$ cat config.mk
export PLATFORM = asap7
export DESIGN_NAME = obi_addr_demux
export DESIGN_NICKNAME = d
export VERILOG_FILES = /design/src/rtl/obi_addr_demux.sv
export SDC_FILE = /design/constraint.sdc
export NUM_CORES = 1
export LEC_CHECK = 0
export CAP_MARGIN = 20
export CORE_AREA = 1 1 11.8 12
export CORNER = TC
export DETAILED_ROUTE_END_ITERATION = 16
export DIE_AREA = 0 0 12.8 13
export DONT_BUFFER_PORTS = 1
export HOLD_SLACK_MARGIN = 6.0
export PLACE_DENSITY = 0.76
export SLEW_MARGIN = 20
export SYNTH_ARGS = -nofsm -noshare
export SYNTH_HDL_FRONTEND = slang
export SYNTH_SLANG_ARGS = --single-unit
$ cat constraint.sdc
# times in ps, capacitances in fF
create_clock -name clk_i -period 720 [get_ports clk_i]
set_clock_uncertainty 20 [all_clocks]
set_input_delay 108 -clock clk_i [delete_from_list [all_inputs] [get_ports clk_i]]
set_output_delay 108 -clock clk_i [all_outputs]
set_load 5 [all_outputs]
$ cat src/rtl/obi_addr_demux.sv
// OBI request demultiplexer. It routes one initiator to NUM_TARGETS targets by address rule,
// keeps responses in order, and answers unmapped addresses with an internal error response.
module obi_addr_demux #(
  parameter int NUM_TARGETS     = 2,
  parameter int MAX_OUTSTANDING = 2
) (
  input  logic                     clk_i,
  input  logic                     rst_ni,
  input  logic [NUM_TARGETS*64-1:0] rules_i,
  input  logic                     m_req_i,
  output logic                     m_gnt_o,
  input  logic [31:0]              m_addr_i,
  input  logic                     m_we_i,
  input  logic [3:0]               m_be_i,
  input  logic [31:0]              m_wdata_i,
  output logic                     m_rvalid_o,
  output logic [31:0]              m_rdata_o,
  output logic                     m_err_o,
  output logic [NUM_TARGETS-1:0]   t_req_o,
  input  logic [NUM_TARGETS-1:0]   t_gnt_i,
  output logic [31:0]              t_addr_o,
  output logic                     t_we_o,
  output logic [3:0]               t_be_o,
  output logic [31:0]              t_wdata_o,
  input  logic [NUM_TARGETS-1:0]   t_rvalid_i,
  input  logic [NUM_TARGETS*32-1:0] t_rdata_i,
  output logic                     protocol_err_o
);

  localparam int ID_W  = $clog2(NUM_TARGETS + 1);
  localparam int CNT_W = $clog2(MAX_OUTSTANDING + 1);
  localparam logic [ID_W-1:0]  ERR_ID  = ID_W'(NUM_TARGETS);
  localparam logic [CNT_W-1:0] MAX_CNT = CNT_W'(MAX_OUTSTANDING);

  logic [CNT_W-1:0] cnt_q, cnt_d, cnt_eff;
  logic [ID_W-1:0]  act_id_q, act_id_d, sel_id;
  logic             err_pend_q, err_pend_d;
  logic             protocol_err_q, protocol_err_d;
  logic             sel_mapped, act_mapped, allow, accept, sel_gnt;

  // Scanning from the top down lets the lowest matching rule win.
  always_comb begin
    sel_id = ERR_ID;
    for (int i = NUM_TARGETS - 1; i >= 0; i--) begin
      if (m_addr_i >= rules_i[i*64+32 +: 32] && m_addr_i < rules_i[i*64 +: 32]) begin
        sel_id = ID_W'(i);
      end
    end
  end

  assign sel_mapped = (sel_id != ERR_ID);
  assign act_mapped = (act_id_q != ERR_ID);

  always_comb begin
    m_rvalid_o = 1'b0;
    m_rdata_o  = '0;
    m_err_o    = 1'b0;
    if (act_mapped) begin
      for (int i = 0; i < NUM_TARGETS; i++) begin
        if (act_id_q == ID_W'(i) && cnt_q != '0 && t_rvalid_i[i]) begin
          m_rvalid_o = 1'b1;
          m_rdata_o  = t_rdata_i[i*32 +: 32];
        end
      end
    end else if (err_pend_q) begin
      m_rvalid_o = 1'b1;
      m_err_o    = 1'b1;
    end
  end

  // A response in this cycle already frees its slot, so a target switch can be granted alongside it.
  always_comb begin
    cnt_eff = cnt_q - CNT_W'(m_rvalid_o);
    allow   = (cnt_eff < MAX_CNT) && (cnt_eff == '0 || sel_id == act_id_q);
    sel_gnt = 1'b0;
    t_req_o = '0;
    for (int i = 0; i < NUM_TARGETS; i++) begin
      if (sel_id == ID_W'(i)) begin
        sel_gnt    = t_gnt_i[i];
        t_req_o[i] = m_req_i && allow;
      end
    end
    m_gnt_o = sel_mapped ? (sel_gnt && allow) : (m_req_i && allow);
    accept  = m_req_i && m_gnt_o;
  end

  always_comb begin
    cnt_d = cnt_q;
    if (accept && !m_rvalid_o) begin
      cnt_d = cnt_q + CNT_W'(1);
    end else if (!accept && m_rvalid_o) begin
      cnt_d = cnt_q - CNT_W'(1);
    end
    act_id_d       = accept ? sel_id : act_id_q;
    err_pend_d     = accept && !sel_mapped;
    protocol_err_d = protocol_err_q;
    for (int i = 0; i < NUM_TARGETS; i++) begin
      if (t_rvalid_i[i] && (cnt_q == '0 || act_id_q != ID_W'(i))) begin
        protocol_err_d = 1'b1;
      end
    end
  end

  always_ff @(posedge clk_i or negedge rst_ni) begin
    if (!rst_ni) begin
      cnt_q          <= '0;
      act_id_q       <= '0;
      err_pend_q     <= 1'b0;
      protocol_err_q <= 1'b0;
    end else begin
      cnt_q          <= cnt_d;
      act_id_q       <= act_id_d;
      err_pend_q     <= err_pend_d;
      protocol_err_q <= protocol_err_d;
    end
  end

  assign protocol_err_o = protocol_err_q;
  assign t_addr_o       = m_addr_i;
  assign t_we_o         = m_we_i;
  assign t_be_o         = m_be_i;
  assign t_wdata_o      = m_wdata_i;

endmodule

* Word-level counts from Yosys, hierarchy flattened *
Index checks and enable logic that the tools add are counted.

word-level totals
  word-level logic and storage cells = 66
  input port bits = 268
  output and inout bits = 107
  register bits = 6

operators by class
  reductions and logical operators = 29
  muxes and demuxes = 19
  magnitude comparators = 5
  $add $sub $neg = 3
  equal/unequal tests = 6

operators with widths
  cell                                                   number
  two-way mux 32 bit                                     3
  greater-or-equal comparator 32 bit                     2
  less-than comparator 32 bit                            2
  logical AND 1 bit                                      15
  two-way mux 1 bit                                      12
  logical NOT 2 bit                                      4
  two-way mux 2 bit                                      4
  nonzero test 2 bit                                     4
  == test 2 x 1 -> 1 bit, second input constant          2
  inequality test 2 bit, second input constant           2
  logical NOT 1 bit                                      3
  logical OR 1 bit                                       3
  adder 2 x 1 -> 2 bit, second input constant            1
  == test 2 bit                                          1
  less-than comparator 2 bit, second input constant      1
  inequality test 2 x 1 -> 1 bit, second input constant  1
  subtractor 2 x 1 -> 2 bit                              1
  subtractor 2 x 1 -> 2 bit, second input constant       1

* Longest topological paths before layout *
  depth in word-level cells = 17
  mapped depth = 14
  mapped depth without buffers = 11

* Least setup slack after synthesis *
Ideal clock, no wire load.

  path kind = input port to output port
  start = in m_addr_i[29]
  end = out t_req_o[0]
  data required time = 592.0 ps
  setup slack = 164.4 ps
  data arrival time = 427.6 ps
  path buffers = 1
  stages = 11
  cell sequence = BUFx4f > INVx1 > OA211x2 > AND5x2 > AND5x2 > OA211x2 > AO211x2 > AND5x1 > OA21x2 > OA21x2 > AND2x2

between the ends
  word-level cells in the longest chain between the ends = 9
  elaborated cells on any way between the ends = 14
  classes of those cells = 4 x order compare; 1 x eq/ne; 3 x mux; 6 x reduce/logical

RTL lines
  item                                                                               line  text
  from (decl)                                                                        12    input logic [31:0] m_addr_i,
  greater-or-equal comparator 32 bit or less-than comparator 32 bit (tied branches)  45    if (m_addr_i >= rules_i[i*64+32 +: 32] && m_addr_i < rules_i[i*64 +: 32]) begin
  logical AND 1 bit                                                                  45
  two-way mux 2 bit                                                                  45
  two-way mux 2 bit *                                                                45
  == test 2 bit                                                                      74    allow = (cnt_eff < MAX_CNT) && (cnt_eff == '0 || sel_id == act_id_q);
  logical OR 1 bit                                                                   74
  logical AND 1 bit                                                                  74
  logical AND 1 bit                                                                  80    t_req_o[i] = m_req_i && allow;
  two-way mux 1 bit *                                                                78    if (sel_id == ID_W'(i)) begin
  to (decl)                                                                          19    output logic [NUM_TARGETS-1:0] t_req_o,

Mark *: on every way between the ends. The rest lies on a longest branch, timed or not.

* Worst setup path after layout *
  start = reg act_id_q[0]
  end = out t_req_o[1]

between the ends
  word-level cells in the longest chain between the ends = 12
  elaborated cells on any way between the ends = 18
  classes of those cells = 1 x add/sub; 1 x order compare; 3 x eq/ne; 4 x mux; 9 x reduce/logical

RTL lines
  item                                                                                line  text
  from (decl)                                                                         36    logic [ID_W-1:0] act_id_q, act_id_d, sel_id;
  from (signal assigned)                                                              112   act_id_q <= act_id_d;
  logical NOT 2 bit                                                                   60    if (act_id_q == ID_W'(i) && cnt_q != '0 && t_rvalid_i[i]) begin
  logical AND 1 bit (2 in a row)                                                      60
  two-way mux 1 bit (2 in a row)                                                      60
  two-way mux 1 bit *                                                                 58    if (act_mapped) begin
  net m_rvalid_o                                                                      16    output logic m_rvalid_o,
  subtractor 2 x 1 -> 2 bit *                                                         73    cnt_eff = cnt_q - CNT_W'(m_rvalid_o);
  parallel branches: the longest is 2 deep, another holds less-than comparator 2 bit  -
  logical AND 1 bit *                                                                 74
  logical AND 1 bit *                                                                 80
  two-way mux 1 bit *                                                                 78

Mark *: on every way through the listed nets, which the timed path passes.

==> impl_metrics.py <==
metrics = {
    "outcome": {
        "outcome": "finished, final reports clean",
    },
    "clock_tree": {
        "ctsRootBufferMaster": "BUFx4",
        "cts_hold_buf": 0,
        "cts-buffers-inserted": 3,
        "worstSkewPairLatency_ps": 45,
        "post_cts_setup_repair_buffer_count": 0,
        "ctsResizeCount": 0,
        "cts_htree_levels": 1,
        "clk_path_buf_depth": 2,
        "clkSlewWorstSetupHoldPaths_ps": 12,
        "tritoncts": "done",
        "cts.sinks": 6,
    },
    "grt": {
        "grt_pass1_wl_um": 2540,
        "grt_util_all_layers": 0.119,
        "grt_pass1_vias": 4873,
        "globalRouteOverflowTotal": 0,
        "grt_start_max_net_pins": 34,
    },
    "floorplanning": {
        "core_region_area_um2": 116,
        "die_area_um2": 166,
        "rows": 40,
        "io_pins": 375,
        "dieWidth_um": 12.8,
        "initial_utilization": 0.573,
        "die_y_um": 13,
    },
    "logic_synthesis": {
        "ys_top_cells_by_area": "XNOR2x2 (14%), AO22x1 (8.7%), BUFx2 (8.6%)",
        "syn_area_per_cell_um2": 0.110,
        "synth_seq_cells": 6,
        "syn-instance-count": 603,
        "synth_top_cell_by_area": "XNOR2x2",
        "synth_ff_type": "DFFASRHQNx1",
        "async_flop_share": 1.00,
        "yosys_warnings": 1,
        "yosysUniqueCellTypes": 45,
        "post_synth_instance_area_um2": 66.5,
        "synth_top_area_frac": 0.142,
        "synth.yosys.seq_area_share": 0.0342,
    },
    "pwr": {
        "power.static_leakage_nw": 42.5,
        "max-vdd-ir-drop_v": 0.00238,
        "power_density_nw_per_um2": 3170,
    },
    "timing": {
        "min_period_ps": 609,
        "worst_slew_margin_rel": 0.745,
        "count_of_pins_over_their_slew_limit": 0,
        "fmaxAchievable_mhz": 1640,
        "hold_violations": 0,
        "finalSetupViolations": 0,
        "grt_setup_unrepaired": "false",
        "setup_tns_ps": 0,
        "tightest_slew_ps": 81.7,
        "min_period_over_period": 0.846,
    },
    "routing": {
        "drt-pass1-iter-count": 4,
        "ant_nets": 0,
        "drt_wl_total_um": 1760,
        "detailedRoute.firstIterationViolations": 60,
        "avgRoutedWirePerCell_um": 2.93,
        "vias_per_cell": 8.53,
        "vias": 5111,
        "drc": 0,
    },
    "layout": {
        "n_antenna_cell": 0,
        "layout-area-overhead-vs-synth_pct": -6.93,
        "finalInstanceArea_um2": 61.9,
        "fillCellCount": 609,
        "fin_nets": 789,
        "drive_gt1_frac": 0.393,
        "area_used_by_multi_input_combinational_logic_um2": 52.0,
        "register_area_um2": 2.27,
    },
    "worst_setup_path": {
        "critPathCaptureType": "primary output",
        "required_ps": 592,
        "crit_path_start_kind": "flop",
        "crit_path_max_fanout": 33,
        "worstSetupPathType": "flop to primary output",
        "crit_arrival_ps": 481,
        "timing.reg2reg.worst_path_depth": 12,
    },
    "placed_design": {
        "placement.cell_area_um2": 61.6,
        "gp_congestion": 0.576,
        "place.detailed.hpwl_um": 1580,
        "numPortBuffers": 0,
    },
    "flow_run": {
        "cap_viol_max_count": 0,
    },
    "hold_path": {
        "hold_path.class": "input port to async pin",
    },
}
-- worst max-delay path, cell delays in order (launching register included) --
cell	delay, ps
DFFASRHQNx1	84
INVx1	25
AND4x1	32
BUFx3	38
OR3x1	57
AND2x2	38
XNOR2x2	40
AND3x1	19
OA21x2	18
OA21x2	26
OA21x2	27
AND2x2	29
-- stage by stage --
stage	hold WS, ps	total power, mW	util	setup WS [ps]	std cells
floorplan	33.7	0.207	-	164	608
global placement	36.5	0.183	0.530	162	596
detailed placement	36.2	0.185	0.530	162	596
CTS	18.0	0.197	0.533	113	599
global route	16.7	0.203	0.533	93.9	599
finish	18.2	0.196	0.533	111	599
-- registers in the layout, summed over array words and instances, names as in the netlist --
name and cells:
protocol_err_o 1, cnt_q 2, err_pend_q 1, act_id_q 2
-- cells in the mapped netlist, types with 5 or more instances --
library cell and instances:
OAI22x1 14, XNOR2x1 16, BUFx2 78, NOR2x1 20, BUFx6f 9, OA21x2 29, NAND2x1 12, AOI21x1 7
AND3x1 12, OA211x2 32, AND4x2 5, AO221x1 13, AO211x2 5, AOI22x1 9, MAJx3 5, AND4x1 9
XNOR2x2 59, AND2x2 14, MAJx2 17, OR3x1 8, AO22x1 44, BUFx3 6, AO21x1 26, INVx1 101
XOR2x2 5, DFFASRHQNx1 6, OA31x2 6
-- where the power goes --
| group | switching, mW | internal [mW] | total, mW |
|---|---|---|---|
| clock | 0.00367 | 0.00742 | 0.0111 |
| combinational | 0.0837 | 0.0787 | 0.163 |
| sequential | 0.00658 | 0.0161 | 0.0226 |
-- final cells by class --
cell class	instances	area share
Clock buffer	3	0.00495
Inverter	102	0.0724
Multi-Input combinational cell	400	0.841
Sequential cell	6	0.0368
Tap cell	80	0.0377
Tie cell	6	0.00424
Timing Repair Buffer	2	0.00283
-- kinds of logic (layout without fill, tap and decap cells) --
| kind of cell | Yosys count | count (layout) | synth area share |
|---|---|---|---|
| xor gates and xnor gates | 80 | 80 | 0.197 |
| adders and majority gates | 22 | 22 | 0.0445 |
| and+or+nand+nor | 92 | 92 | 0.138 |
| DFF | 6 | 6 | 0.0342 |
| AOI/OAI and AO/OA | 206 | 206 | 0.404 |
| buffers and inverters | 196 | 107 | 0.182 |
| other | 1 | 6 | 0.000658 |
-- routing by layer --
metal	global-route usage	wire [um]	vias to the layer above
M6	0.00936	11	0
M2	0.193	463	2509
M3	0.242	770	503
M1	-	-	1871
M4	0.0883	328	198
M7	0	0	-
M5	0.0535	180	30
-- placed cells by master, fill, tap and decap left out, types with 13 or more instances in the layout --
cell and count:
AND2x2 14, AO22x1 44, OA211x2 32, XNOR2x1 16, AO21x1 26, XNOR2x2 59, OA21x2 29, AO221x1 13
MAJx2 17, OAI22x1 14, INVx1 101, NOR2x1 20
-- final timing paths --
path | start | endpoint | slack [ps]
worst max-delay path | act_id_q[0] | t_req_o[1] | 111
worst min-delay path | rst_ni | act_id_q[0] | 18
worst max register to register | act_id_q[0] | cnt_q[1] | 210
worst min register to register | protocol_err_o | protocol_err_o | 36
max in group asynchronous | rst_ni | err_pend_q | 650
min in group clk_i | protocol_err_o | protocol_err_o | 36
Power figures use the tool's default switching activity.
